--- src/rtl/int_reservation_station.sv ---
// Integer ALU reservation station: buffers dispatched ops, snoops the CDB for operand
// wakeup, issues the lowest-index ready entry, and kills speculative entries on a flush.
module int_reservation_station #(
  parameter int unsigned NUM_ENTRY         = 4,
  parameter int unsigned BW_TAG            = 4,
  parameter int unsigned BW_PROCESSOR_DATA = 32,
  parameter int unsigned BW_OPCODE_INT     = 4
) (
  input  logic                           clk,
  input  logic                           rst_n,
  input  logic                           i_iq_valid,
  output logic                           i_iq_ready,
  input  logic [BW_OPCODE_INT-1:0]       i_iq_opcode,
  input  logic [2*BW_TAG-1:0]            i_iq_Q_flatten,
  input  logic [2*BW_PROCESSOR_DATA-1:0] i_iq_V_flatten,
  input  logic [BW_TAG-1:0]              i_iq_tag,
  input  logic                           i_iq_speculation,
  input  logic                           i_cdb_valid,
  input  logic [BW_TAG-1:0]              i_cdb_tag,
  input  logic [BW_PROCESSOR_DATA-1:0]   i_cdb_data,
  input  logic                           i_branch_valid,
  input  logic                           i_branch_flush,
  output logic                           o_alu_valid,
  input  logic                           o_alu_ready,
  output logic [BW_OPCODE_INT-1:0]       o_alu_opcode,
  output logic [BW_PROCESSOR_DATA-1:0]   o_alu_a,
  output logic [BW_PROCESSOR_DATA-1:0]   o_alu_b,
  output logic [BW_TAG-1:0]              o_alu_tag
);

  localparam int unsigned BW_IDX = (NUM_ENTRY > 1) ? $clog2(NUM_ENTRY) : 1;

  logic [NUM_ENTRY-1:0]                   r_busy, r_spec;
  logic [BW_OPCODE_INT-1:0]               r_opcode [NUM_ENTRY];
  logic [BW_TAG-1:0]                      r_tag    [NUM_ENTRY];
  logic [1:0][BW_TAG-1:0]                 r_q      [NUM_ENTRY];
  logic [1:0][BW_PROCESSOR_DATA-1:0]      r_v      [NUM_ENTRY];

  logic [NUM_ENTRY-1:0]                   w_busy_nxt, w_spec_nxt;
  logic [BW_OPCODE_INT-1:0]               w_opcode_nxt [NUM_ENTRY];
  logic [BW_TAG-1:0]                      w_tag_nxt    [NUM_ENTRY];
  logic [1:0][BW_TAG-1:0]                 w_q_nxt      [NUM_ENTRY];
  logic [1:0][BW_PROCESSOR_DATA-1:0]      w_v_nxt      [NUM_ENTRY];

  logic              w_alloc_found, w_sel_found;
  logic [BW_IDX-1:0] w_alloc_idx, w_sel_idx;
  logic              w_flush, w_resolve, w_issue, w_dispatch, w_cdb_hit;
  logic [BW_TAG-1:0] w_in_q;

  assign w_flush    = i_branch_valid & i_branch_flush;
  assign w_resolve  = i_branch_valid & ~i_branch_flush;
  assign w_cdb_hit  = i_cdb_valid & (i_cdb_tag != '0);
  assign w_dispatch = i_iq_valid & i_iq_ready;
  assign w_issue    = o_alu_valid & o_alu_ready;

  // Descending scan so the lowest matching index wins.
  always_comb begin
    w_alloc_found = 1'b0;
    w_alloc_idx   = '0;
    w_sel_found   = 1'b0;
    w_sel_idx     = '0;
    for (int i = NUM_ENTRY - 1; i >= 0; i--) begin
      if (!r_busy[i]) begin
        w_alloc_found = 1'b1;
        w_alloc_idx   = BW_IDX'(i);
      end
      if (r_busy[i] && r_q[i][0] == '0 && r_q[i][1] == '0) begin
        w_sel_found = 1'b1;
        w_sel_idx   = BW_IDX'(i);
      end
    end
  end

  assign i_iq_ready   = w_alloc_found;
  assign o_alu_valid  = w_sel_found & ~(w_flush & r_spec[w_sel_idx]);
  assign o_alu_opcode = w_sel_found ? r_opcode[w_sel_idx] : '0;
  assign o_alu_a      = w_sel_found ? r_v[w_sel_idx][0] : '0;
  assign o_alu_b      = w_sel_found ? r_v[w_sel_idx][1] : '0;
  assign o_alu_tag    = w_sel_found ? r_tag[w_sel_idx] : '0;

  always_comb begin
    w_busy_nxt   = r_busy;
    w_spec_nxt   = r_spec;
    w_opcode_nxt = r_opcode;
    w_tag_nxt    = r_tag;
    w_q_nxt      = r_q;
    w_v_nxt      = r_v;
    w_in_q       = '0;
    for (int i = 0; i < NUM_ENTRY; i++) begin
      for (int k = 0; k < 2; k++) begin
        if (w_cdb_hit && r_q[i][k] == i_cdb_tag) begin
          w_q_nxt[i][k] = '0;
          w_v_nxt[i][k] = i_cdb_data;
        end
      end
      if (w_issue && w_sel_idx == BW_IDX'(i)) w_busy_nxt[i] = 1'b0;
      if (w_flush && r_spec[i])               w_busy_nxt[i] = 1'b0;
      if (w_resolve)                          w_spec_nxt[i] = 1'b0;
    end
    // A speculative op dispatched during a flush completes its handshake but is dropped.
    if (w_dispatch && !(w_flush && i_iq_speculation)) begin
      w_busy_nxt[w_alloc_idx]   = 1'b1;
      w_spec_nxt[w_alloc_idx]   = i_iq_speculation & ~i_branch_valid;
      w_opcode_nxt[w_alloc_idx] = i_iq_opcode;
      w_tag_nxt[w_alloc_idx]    = i_iq_tag;
      for (int k = 0; k < 2; k++) begin
        w_in_q = i_iq_Q_flatten[k*BW_TAG +: BW_TAG];
        if (w_cdb_hit && w_in_q == i_cdb_tag) begin
          w_q_nxt[w_alloc_idx][k] = '0;
          w_v_nxt[w_alloc_idx][k] = i_cdb_data;
        end else begin
          w_q_nxt[w_alloc_idx][k] = w_in_q;
          w_v_nxt[w_alloc_idx][k] = i_iq_V_flatten[k*BW_PROCESSOR_DATA +: BW_PROCESSOR_DATA];
        end
      end
    end
  end

  always_ff @(posedge clk or negedge rst_n) begin
    if (!rst_n) begin
      r_busy <= '0;
      r_spec <= '0;
      for (int i = 0; i < NUM_ENTRY; i++) begin
        r_opcode[i] <= '0;
        r_tag[i]    <= '0;
        r_q[i]      <= '0;
        r_v[i]      <= '0;
      end
    end else begin
      r_busy   <= w_busy_nxt;
      r_spec   <= w_spec_nxt;
      r_opcode <= w_opcode_nxt;
      r_tag    <= w_tag_nxt;
      r_q      <= w_q_nxt;
      r_v      <= w_v_nxt;
    end
  end

endmodule

--- config.mk ---
export PLATFORM = asap7
export DESIGN_NAME = int_reservation_station
export DESIGN_NICKNAME = d
export VERILOG_FILES = /design/src/rtl/int_reservation_station.sv
export SDC_FILE = /design/constraint.sdc
export NUM_CORES = 1
export LEC_CHECK = 0
export BUFFER_PORTS_ARGS = -buffer_cell BUFx2_ASAP7_75t_R
export CORE_MARGIN = 1.5
export CORE_UTILIZATION = 55
export CORNER = BC
export DETAILED_ROUTE_END_ITERATION = 7
export GPL_ROUTABILITY_DRIVEN = 0
export GPL_TIMING_DRIVEN = 0
export PLACE_DENSITY_LB_ADDON = 0.2
export SETUP_SLACK_MARGIN = 20.0
export SLEW_MARGIN = 20
export SYNTH_ARGS = -nofsm -noshare
export SYNTH_HDL_FRONTEND = slang
export SYNTH_SLANG_ARGS = --single-unit
--- constraint.sdc ---
# times in ps, capacitances in fF
create_clock -name clk -period 220 [get_ports clk]
set_input_delay 11 -clock clk [delete_from_list [all_inputs] [get_ports clk]]
set_output_delay 11 -clock clk [all_outputs]
set_load 0.5 [all_outputs]
==> metrics.md, run 1 <==
| Metric | Value |
|---|---|
| # rows | 87 |
| Crit path capture type | output pin |
| Share of layout cells above drive strength 1 | 0.535 |
| CTS tree | built |
| Syn Inst Count | 2319 |
| Syn Area/Cell | around 0.13 sq um |
| Clock share of power | 0.109 |
| Synth unique cells | 31 |
| Final min period | around 350 ps |
| Ports | ~200 |
| VDD IR max | approximately 13 mV |
| Crit path required time | between 200 and 250 ps |
| Top FF cell, synth | DFFASRHQNx1 |
| Final Slew Violations | 0 |
| Total Negative Setup Slacks | -15414 ps |
| Final core occ | 0.749 |
| Nets@finish | ~3500 |
| H-Tree Level Count | 1 |
| Comb pwr share | 0.602 |
| M3 WL | between 6000 and 7000 microns |
| Via count | 31700 |
| Max cap viols | 0 |
| First-pass GRT wire length | 17100 microns |
| Status | finished with violations |
| WL M2 | just over 3000 microns |
| Cell breakdown of the critical path | AND2x2 -> AND5x2 -> AO32x1 -> BUFx6f -> NAND3x2 -> BUFx12f -> BUFx12f -> NAND2x1 -> OA211x2 -> OA21x2 -> BUFx3 |
| Number of global-route vias before repair | between 20000 and 30000 |
| Die Wd | 26.8 microns |
| Most frequent cell on the critical path | BUFx12f |
| Worst-Skew Late Latency | roughly 73 ps |
| Area grow syn2layout | 34.4% |
| Setup-failing EPs final | between 300 and 400 |
| Worst setup margin | -133 ps |
| Yosys warning count | 1 |
| Fillers | approximately 2600 |
| Number of buffers created by CTS | 20 |
| Routed WL | approximately 13000 microns |
| Ys async rst share | 1.00 |
| Pre-antenna DRT Iters | 5 |
| PortBufs | between 150 and 200 |
| Max layer used | M7 |
| DR vias/cell | just under 9 |
| Longest Clk Path Bufs | 3 |
| WL M4 | 2870 microns |
| Die Area | ~700 sq um |
| Register area share after synthesis | 0.400 |
| Synth Cell Area | around 310 sq um |
| CP arrival | roughly 340 ps |
| CP Launch Type | flip-flop |
| Number of diodes | 0 |
| Clock transition at path regs | 18 ps |
| Chip height | about 27 microns |
| Post-DRT Antenna Nets | 0 |
| Core ar. | 558 sq um |
| WL/cell | between 3 and 4 microns |
| Maximum clock rate | between 2000 and 3000 MHz |
| Tot Pwr | about 17 mW |
| CTS root buf | BUFx8 |
| Setup Skew | roughly 8.7 ps |
| Cell area after placement | 351 sq um |
| Final Hold Vio Count | 0 |
| Least-Margin Pin Slew | 270 ps |
| Hpwl dp | slightly above 8000 microns |
| Flop pwr share | 0.289 |
| Congestion Overflow GR | 0 |
| NetSw | 6.41 mW |
| Internal | between 10 and 15 mW |
| PD cells | approximately 41000 mW/mm^2 |
| Worst Hold Class | input pin to flip-flop |
| Starting Density | 0.557 |
| Sw frac | 0.371 |
| Leak Pwr | approximately 260 nW |
| #FFs+latches synth | 328 |
| Failing checks | setup timing |
| Unrepaired setup endpoints after global routing | yes |
| Final period util | 1.60 |
| Critical path's largest stage delay | around 45 ps |
| Relative slew margins | 0.156 |
| Maximum net fanout on the critical path | 8 |
| Fin area | 418 sq um |
| WS Path Type | flip-flop to output pin |
| Largest net degree at the start of global routing | 98 |
| DRT iter0 DRCs | 1153 |
| Detailed-route DRC error count | 0 |
| Most frequent cells in the layout | BUFx2 (725), OA211x2 (385), AO21x1 (376), DFFASRHQNx1 (328), TIEHIx1 (328) |
| Total Routing Usage GR | 0.200 |
| Most common library cell in the layout ignoring fill and taps | BUFx2 |
| Clk sink count | ~330 |
| Slowest CP cell | DFFASRHQNx1 |
repair_timing:
action / 4_1_cts / 5_1_grt
setup endpoints to repair: 366 / 381
pin swaps: 34 / 70
endpoints found under the hold margin: 533 / 5
setup buffers: 53 / 19
gates cloned: 25 / 15
hold buffers: 407 / 5
gates resized for setup: 198 / 223
cells by family after synthesis:
| group | count (synthesis) | share of synthesized area |
|---|---|---|
| other | 1 | 0.000141 |
| DFF | 328 | 0.400 |
| xor gates and xnor gates | 40 | 0.0206 |
| AOI/OAI and AO/OA | 964 | 0.331 |
| and+or+nand+nor | 549 | 0.157 |
| buffers and inverters | 437 | 0.0917 |
final timing paths:
check	cells after the start	to	slack, ps	start
setup / recovery	11	o_alu_a[28]	-133	r_q[9]$_DFF_PN0_
max in group asynchronous	10	r_tag[11]$_DFFE_PN0P_	7	rst_n
setup reg to reg	10	r_v[107]$_DFF_PN0_	-42	r_q[15]$_DFF_PN0_
min in group asynchronous	7	r_v[41]$_DFF_PN0_	10	rst_n
hold / removal	6	r_tag[1]$_DFFE_PN0P_	1	i_iq_tag[1]
hold reg to reg	2	r_opcode[7]$_DFFE_PN0P_	50	r_opcode[7]$_DFFE_PN0P_
registers in the layout, indices dropped and copies added, names as in the netlist:
register and count:
r_q 32, r_spec 4, r_opcode 16, r_busy 4, r_tag 16, r_v 256
cells in the mapped netlist (2+ instances only):
cell / number / area (sq um)
OR2x2: 7 / 0.612
AND3x1: 39 / 3.41
XOR2x2: 8 / 1.28
NAND2x1: 365 / 31.9
INVx1: 191 / 8.35
DFFASRHQNx1: 328 / 124
OA21x2: 81 / 8.27
BUFx2: 209 / 15.2
OAI21x1: 2 / 0.233
AND2x2: 70 / 6.12
NOR2x1: 30 / 2.62
AO32x1: 34 / 3.97
OA22x2: 67 / 9.77
BUFx3: 26 / 2.27
AND5x1: 4 / 0.467
AO21x1: 378 / 33.1
OA211x2: 385 / 44.9
AO222x2: 13 / 2.27
BUFx6f: 2 / 0.292
AND4x1: 5 / 0.510
OR3x1: 19 / 1.66
BUFx12f: 9 / 2.36
OR4x1: 6 / 0.612
AO22x1: 2 / 0.262
XNOR2x2: 32 / 5.13
AOI21x1: 2 / 0.233
critical path: cells and delay by family (launching register included):
kind / cells / cell delay, ps
flip-flops: 1 / 45
AO/OA/AOI/OAI: 3 / 70
AND/OR/NAND/NOR: 4 / 70
buffers and inverters: 4 / 70
final cells by class:
class / instances / area [sq um] / share of cell area
plain buffers: 246 / 27.1 / 0.0648
clock buffers: 30 / 7.79 / 0.0186
clock inverters: 6 / 0.496 / 0.00119
inverters: 191 / 8.40 / 0.0201
multi-input cells: 1557 / 168 / 0.401
flip-flops and latches: 328 / 124 / 0.298
well taps: 174 / 5.07 / 0.0121
tie cells: 328 / 14.3 / 0.0343
repair buffers: 723 / 62.7 / 0.150
through the flow:
stage,setup slack [ps],instances,hold WS [ps]
2_1_floorplan,-14.6,2646,-5.90
3_3_place_gp,-234,3017,29.9
3_5_place_dp,-74.8,3020,19.8
4_1_cts,-120,3541,0.00424
5_1_grt,-133,3583,-0.336
6_report,-133,3583,1.24
power by group through the flow:
| stage | Combinational (mW) | Clock, mW | Sequential, mW |
|---|---|---|---|
| after global routing | 10.6 | 1.91 | 5.04 |
| after CTS | 9.68 | 1.85 | 4.86 |
| after global placement | 8.81 | 0 | 4.95 |
| after detailed placement | 8.90 | 0 | 4.91 |
| final | 10.4 | 1.88 | 5.00 |
| after floorplan | 7.33 | 0 | 4.80 |
per-layer routing:
| layer | vias to the layer above | track usage |
|---|---|---|
| M7 | - | 0.00410 |
| M3 | 4485 | 0.406 |
| M1 | 9983 | - |
| M6 | 12 | 0 |
| M2 | 16300 | 0.419 |
| M4 | 780 | 0.0956 |
| M5 | 72 | 0.0586 |
Note: power is estimated with default switching activity, not from simulation.
==> run 2, diff against run 1 <==
ABC_AREA = 1   (was default)
CORE_UTILIZATION = 56   (was 55)
==> run 2 against run 1 <==
  * Largest cell class unchanged
  * Count of clock-buffer cells in the layout is 1 lower
  * The flow finishes with violations (hold timing, setup timing)
  * Critical endpoint is now o_alu_b[2]
  * Cell count is 7.4% higher
  * Global-route usage rose by 0.96 points
  * Maximum frequency grew 2.0%
==> metrics.md, run 2 <==
| Metric | Value |
|---|---|
| Status | finished with violations |
| Failing checks | hold timing, setup timing |
| Largest net degree at the start of global routing | 96 (-2.0%) |
| Crit path required time | 209 ps (about the same) |
| Min Hold Slack | -0.868 ps (-2.11 ps) |
| Final min period | 346 ps (-6.95 ps) |
| Worst-Skew Late Latency | 74 ps (about the same) |
| CTS tree | built |
| Routed WL | 14400 microns (+14%) |
| Largest cells by area after synthesis | DFFASRHQNx1 (37%), AO21x1 (23%), OA21x2 (5.8%) |
| End of the worst hold path | r_opcode[1]$_DFFE_PN0P_ |
| CP arrival | 335 ps (-7 ps) |
| Least-Margin Pin Slew | 233 ps (-37.0 ps) |
| Most common library cell in the layout ignoring fill and taps | AO21x1 |
| Top FF cell, synth | DFFASRHQNx1 |
| Syn Inst Count | 2590 (+12%) |
| Most frequent cells in the layout | AO21x1 (890), BUFx2 (611), DFFASRHQNx1 (328), TIEHIx1 (328), OA21x2 (192) |
| H-Tree Level Count | 1 (unchanged) |
| Chip height | 27.6 microns (+3.0%) |
| Unrepaired setup endpoints after global routing | yes |
| First-pass GRT wire length | 19300 microns (+13%) |
| Number of diodes | 0 (unchanged) |
| Die Area | 760 sq um (+6.0%) |
| Register area share after synthesis | 0.368 (-0.0321) |
| Post-DRT Antenna Nets | 0 (unchanged) |
| Total Routing Usage GR | 0.210 (+0.00964) |
| Nets@finish | 3781 (+7.4%) |
| Clk sink count | 328 (unchanged) |
| Hpwl dp | 9500 microns (+16%) |
| Biggest regs | r_v (256), r_q (32) |
| Cell area after placement | 377 sq um (+7.5%) |
| R2r worst-path depth | 13 (+3) |
| Via count | 35800 (+13%) |
| Fillers | 2715 (+5.9%) |
| Worst hold start | i_iq_opcode[1] |
| Clock transition at path regs | 18 ps (about the same) |
| Setup-failing EPs final | 392 (+14%) |
| Leak Pwr | 288 nW (+11%) |
| Worst setup margin | -126 ps (+6.95 ps) |
| Slowest CP cell | DFFASRHQNx1 |
| Worst Path Buf+Inv | 5 (+1) |
| # rows | 90 (+3.4%) |
| WS Path Type | flip-flop to output pin |
| Synth unique cells | 36 (+16%) |
| Synth Cell Area | 338 sq um (+8.7%) |
| Synth top area share | 0.368 (-0.0321) |
| DP Worst Slack | -60.0 ps (+14.8 ps) |
| Largest delay contributor family on the critical path | buffers and inverters |
| Hold path depth | 6 (unchanged) |
| Number of global-route vias before repair | 30100 (+11%) |
| Critical path's largest stage delay | 51 ps (+6 ps) |
| Number of buffers created by CTS | 20 (unchanged) |
| Yosys warning count | 1 (unchanged) |
| Pre-antenna DRT Iters | 5 (unchanged) |
| Ys async rst share | 1.00 (unchanged) |
| CP Launch Type | flip-flop |
| Final Slew Violations | 0 (unchanged) |
| DR vias/cell | 9.31 (+5.3%) |
| VDD IR max | 15.0 mV (+16%) |
| Biggest register | r_v |
| Max cap viols | 0 (unchanged) |
| Final Hold Vio Count | 3 (+3) |
| Most frequent cell on the critical path | BUFx3 |
| Congestion Overflow GR | 0 (unchanged) |
| Total Negative Setup Slacks | -14771 ps (+643 ps) |
| Maximum clock rate | 2890 MHz (+2.0%) |
| Crit path capture type | output pin |
| Maximum net fanout on the critical path | 10 (+2) |
| PortBufs | 197 (unchanged) |
| Detailed-route DRC error count | 0 (unchanged) |
| #FFs+latches synth | 328 (unchanged) |
| Share of layout cells above drive strength 1 | 0.410 (-0.125) |
| Relative slew margins | 0.272 (+0.116) |
| Worst R2R Setup Slack | -54 ps (-12 ps) |
| DRT iter0 DRCs | 1133 (-1.7%) |
| Final core occ | 0.758 (+0.00900) |
| Max reg flops | 256 (unchanged) |
| Worst Hold Class | input pin to flip-flop |
| Tot Pwr | 19.3 mW (+12%) |
| Starting Density | 0.567 (+0.0103) |
| Cell breakdown of the critical path | NAND2x1 -> NOR2x1 -> NAND3x2 -> BUFx3 -> BUFx3 -> AOI21x1 -> BUFx3 -> BUFx4f -> AO21x1 -> AOI21x1 -> BUFx3 |
| Count leader, synth | AO21x1 |
| Synth cell count leaders | AO21x1 (894), DFFASRHQNx1 (328), BUFx2 (242), NAND2x1 (214), OA21x2 (192) |
| CTS root buf | BUFx8 |
| Fin area | 451 sq um (+8.0%) |
| Setup Skew | 9.54 ps (+0.845 ps) |
| Final period util | 1.57 (-0.0316) |
| WL/cell | 3.74 microns (+5.8%) |
| Core ar. | 596 sq um (+6.7%) |
| PD cells | 42800 mW/mm^2 (+3.4%) |
| Syn Area/Cell | 0.131 sq um (-2.7%) |
| Ports | 198 (unchanged) |
| Area grow syn2layout | 33.5% |
| Longest Clk Path Bufs | 3 (unchanged) |
| Die Wd | 27.6 microns (+3.0%) |
| Yosys top cell by area | DFFASRHQNx1 |
| RR Endpoint | r_busy[0]$_DFF_PN0_ |
| RR Startpoint | r_q[23]$_DFF_PN0_ |
==> run 2: per-stage QoR <==
step | cells | hold slack [ps]
final | 3849 | -0.868
after global routing | 3849 | 0.235
after CTS | 3782 | 0.112
after detailed placement | 3298 | 30.0
after global placement | 3294 | 29.7
after floorplan | 2917 | -5.90
==> run 2: final cells by class <==
class | count | area (sq um) | area share
plain buffers | 308 | 39.2 | 0.0868
clock buffers | 29 | 7.67 | 0.0170
clock inverters | 5 | 0.642 | 0.00142
inverters | 61 | 3.09 | 0.00685
multi-input cells | 1896 | 194 | 0.430
flip-flops and latches | 328 | 124 | 0.276
well taps | 180 | 5.25 | 0.0116
tie cells | 328 | 14.3 | 0.0318
repair buffers | 714 | 62.9 | 0.139
==> run 2: tightest hold or removal path: cells and delay by family <==
family | cells | cell delay, ps
AO/OA/AOI/OAI | 1 | 15
buffers and inverters | 5 | 61
==> run 2: repair_timing <==
item,in CTS,in global routing
setup endpoints to repair,394,394
endpoints found under the hold margin,421,1
pin swaps,36,108
hold buffers,353,1
setup buffers,68,41
cloned,29,25
==> run 2: per-layer routing <==
metal / GRT usage / wire length [microns] / up-vias
M1: - / - / 11200
M2: 0.425 / 3400 / 18400
M3: 0.423 / 6760 / 5376
M4: 0.0997 / 3170 / 804
M5: 0.0844 / 1010 / 55
M6: 0 / 65 / 2
M7: 0 / 2 / -
==> run 2: where the power goes <==
| group | switching [mW] | total (mW) | leakage, nW | internal (mW) |
|---|---|---|---|---|
| sequential | 1.04 | 5.03 | 38.6 | 4.00 |
| clock | 0.898 | 1.89 | 7.92 | 0.992 |
| combinational | 5.86 | 12.4 | 242 | 6.54 |
==> run 2: worst max-delay path by stage <==
| stage | from | depth (start not counted) | slack, ps | to |
|---|---|---|---|---|
| 2_1_floorplan | r_busy[0]$_DFF_PN0_ | 11 | -11 | r_busy[0]$_DFF_PN0_ |
| 3_3_place_gp | rst_n | 1 | -244 | r_tag[8]$_DFFE_PN0P_ |
| 3_5_place_dp | r_q[19]$_DFF_PN0_ | 11 | -60 | o_alu_b[29] |
| 4_1_cts | r_q[3]$_DFF_PN0_ | 12 | -112 | o_alu_a[22] |
| 5_1_grt | r_q[23]$_DFF_PN0_ | 12 | -129 | o_alu_b[2] |
| 6_report | r_q[23]$_DFF_PN0_ | 11 | -126 | o_alu_b[2] |
==> run 2: cells by family (layout without fill, tap and decap cells) <==
family / Yosys count / after routing / share of synthesized area
other: 1 / 328 / 0.000129
AND/OR/NAND/NOR: 383 / 387 / 0.104
XOR/XNOR: 40 / 40 / 0.0191
flip-flops: 328 / 328 / 0.368
AO/OA/AOI/OAI: 1469 / 1469 / 0.428
buffers and inverters: 369 / 1117 / 0.0815
==> run 3, diff against run 2 <==
ABC_AREA = 0   (was 1)
CORE_UTILIZATION = 55   (was 56)
clock period = 280 ps   (was 220 ps; I/O delays follow)
==> run 3 against run 2 <==
  * Largest power group unchanged
  * Critical endpoint is now o_alu_a[31]
  * Sequential power fell by 25%
  * The run ends with setup timing unresolved
  * Critical path depth increased by 1
  * Core utilization shrank 4.4 points
  * Worst setup slack better by 61 ps
  * Combinational power decreased by 34%
  * Largest cell class unchanged
  * Routed wire length shrank 16%
==> metrics.md, run 3 (same netlist as run 1, synthesis figures left out) <==
| Metric | Value |
|---|---|
| Maximum clock rate | approximately 2900 MHz |
| Clock transition at path regs | 16 ps (-3 ps) |
| Leak Pwr | 224 nW (-22%) |
| Max reg flops | 256 (unchanged) |
| Status | finished with violations |
| Relative slew margins | 0.0947 (-0.177) |
| H-Tree Level Count | 1 (unchanged) |
| VDD IR max | 9.42 mV (-37%) |
| Ports | 198 (unchanged) |
| Worst R2R Setup Slack | 19 ps (+73 ps) |
| Chip height | 26.8 microns (-2.9%) |
| Biggest regs | r_v (256), r_q (32) |
| Max cap viols | 0 (unchanged) |
| Number of buffers created by CTS | 19 (-5.0%) |
| M3 usage | 0.391 (-0.0311) |
| GR Layer Usage M4 | 0.0899 (-0.00978) |
| Setup Skew | 8.90 ps (-0.634 ps) |
| Worst Setup EP | o_alu_a[31] |
| DRT iter0 DRCs | 1013 (-11%) |
| Min Hold Slack | 2.39 ps (+3.26 ps) |
| Total Routing Usage GR | 0.194 (-0.0151) |
| WL/cell | 3.40 microns (-9.2%) |
| Longest Clk Path Bufs | 3 (unchanged) |
| # rows | 87 (-3.3%) |
| WS Path Type | flip-flop to output pin |
| CP Launch Type | flip-flop |
| Post-DRT Antenna Nets | 0 (unchanged) |
| Biggest register | r_v |
| CTS root buf | BUFx8 |
| Number of global-route vias before repair | 27200 (-9.8%) |
| CP arrival | 331 ps (-4 ps) |
| Maximum net fanout on the critical path | 5 (-5) |
| Starting Density | 0.557 (-0.0103) |
| Share of layout cells above drive strength 1 | 0.492 (+0.0820) |
| Most frequent cells in the layout | BUFx2 (749), OA211x2 (385), AO21x1 (376), NAND2x1 (362) |
| CP Launch Point | r_q[1]$_DFF_PN0_ |
| RR Startpoint | r_q[23]$_DFF_PN0_ |
| Crit path capture type | output pin |
| Final period util | 1.23 |
| Largest net degree at the start of global routing | 93 (-3.1%) |
| First-pass GRT wire length | 16600 microns (-14%) |
| Pre-antenna DRT Iters | 5 (unchanged) |
| Die Wd | 26.8 microns (-2.9%) |
| Number of diodes | 0 (unchanged) |
| Unrepaired setup endpoints after global routing | yes |
| Total Negative Setup Slacks | -4474 ps (+10296 ps) |
| Failing checks | setup timing |
| Clk sink count | 328 (unchanged) |
| Congestion Overflow GR | 0 (unchanged) |
| Worst Hold Class | input pin to flip-flop |
| Nets@finish | 3500 (-7.4%) |
| CTS tree | built |
| PD cells | 33300 mW/mm^2 (-22%) |
| Hpwl dp | 8140 microns (-14%) |
| Detailed-route DRC error count | 0 (unchanged) |
| Setup-failing EPs final | 73 (-81%) |
| RR Endpoint | r_v[169]$_DFF_PN0_ |
| Worst setup margin | -65.2 ps (+60.8 ps) |
| GR M2 Demand/Resource | 0.409 (-0.0159) |
| GRT Max-Usage Layer | M2 |
| Via count | 30900 (-14%) |
| R2r worst-path depth | 9 (-4) |
| Dpl cells | 3021 (-8.4%) |
| Final min period | 345 ps |
| PortBufs | 197 (unchanged) |
| Die Area | 717 sq um (-5.7%) |
| Fillers | 2836 (+4.5%) |
| Core ar. | 558 sq um (-6.3%) |
| DR vias/cell | 8.67 (-6.8%) |
| Area grow syn2layout | 28.1% |
| Routed WL | 12100 microns (-16%) |
| Crit path required time | 266 ps (+57 ps) |
| Final Hold Vio Count | 0 (-3) |
| Most common library cell in the layout ignoring fill and taps | BUFx2 |
| Worst-Skew Late Latency | 74 ps (about the same) |
| Layout Cells excl Fill | 3563 (-7.4%) |
| Least-Margin Pin Slew | 290 ps (+56.6 ps) |
| Final Slew Violations | 0 (unchanged) |
## run 3: cell types whose count changed in the layout (fill, tap and decap cells not counted), sizes merged, moves of 31 or more
cell   previous run  this run
AND2             25        70
AND3              8        39
AO21            895       379
AO22            128         2
AO32            160        34
AOI21            85         2
BUF            1051       975
INV              65       203
NAND2           217       366
NOR2            106        30
OA21            192        81
OA211             0       385
OA22              0        67
## run 3: cell type report
class / instances / area, sq um / area share
Timing Repair Buffer: 707 / 57.1 / 0.143
Inverter: 191 / 8.40 / 0.0211
Buffer: 246 / 22.3 / 0.0560
Multi-Input combinational cell: 1555 / 159 / 0.401
Sequential cell: 328 / 124 / 0.312
Clock inverter: 12 / 1.05 / 0.00264
Tie cell: 328 / 14.3 / 0.0360
Tap cell: 174 / 5.07 / 0.0127
Clock buffer: 22 / 6.08 / 0.0153
## run 3: repair_timing
item	in CTS	in global routing
setup buffers	34	15
hold endpoints to repair	533	0
pin swaps	45	26
setup endpoints to repair	73	90
hold buffers	442	0
cloned	14	3
resized for setup	157	49
## run 3: worst min path at each step
stage | from | end | cells past startpoint
CTS | i_iq_V_flatten[31] | r_v[223]$_DFF_PN0_ | 5
finish | i_iq_V_flatten[25] | r_v[25]$_DFF_PN0_ | 5
global route | i_iq_V_flatten[31] | r_v[159]$_DFF_PN0_ | 5
detailed placement | rst_n | r_v[17]$_DFF_PN0_ | 1
floorplan | rst_n | r_busy[0]$_DFF_PN0_ | 0
global placement | i_iq_opcode[1] | r_opcode[5]$_DFFE_PN0P_ | 2
## run 3: per-stage QoR
stage | util | power, mW | area, sq um | setup WS (ps)
2_1_floorplan | - | 9.40 | 325 | 33.9
5_1_grt | 0.713 | 13.5 | 398 | -71.2
6_report | 0.713 | 13.2 | 398 | -65.2
4_1_cts | 0.707 | 12.8 | 395 | -61.9
3_5_place_dp | 0.620 | 10.7 | 346 | -15.4
3_3_place_gp | 0.618 | 10.7 | 345 | -188
## run 3: worst max-delay path, stage by stage (launching register included)
cell and delay (ps):
DFFASRHQNx1 43, AND2x2 19, AND5x2 16, AO32x1 24, BUFx6f 15, NAND3x2 16, BUFx6f 19, BUFx12f 16
BUFx12f 15, NAND2x1 7, OA211x2 26, OA21x2 19, BUFx3 13
## run 3: per-layer routing
layer / wire [microns] / share of wire
M4: 2690 / 0.22
M2: 3020 / 0.25
M7: 24 / 0.0020
M3: 5700 / 0.47
M5: 664 / 0.055
M6: 15 / 0.0012
## run 3: report_power, final
group          switching [mW]  internal [mW]  total [mW]
combinational            3.46           4.67        8.13
sequential              0.702           3.08        3.78
clock                   0.696          0.637        1.33
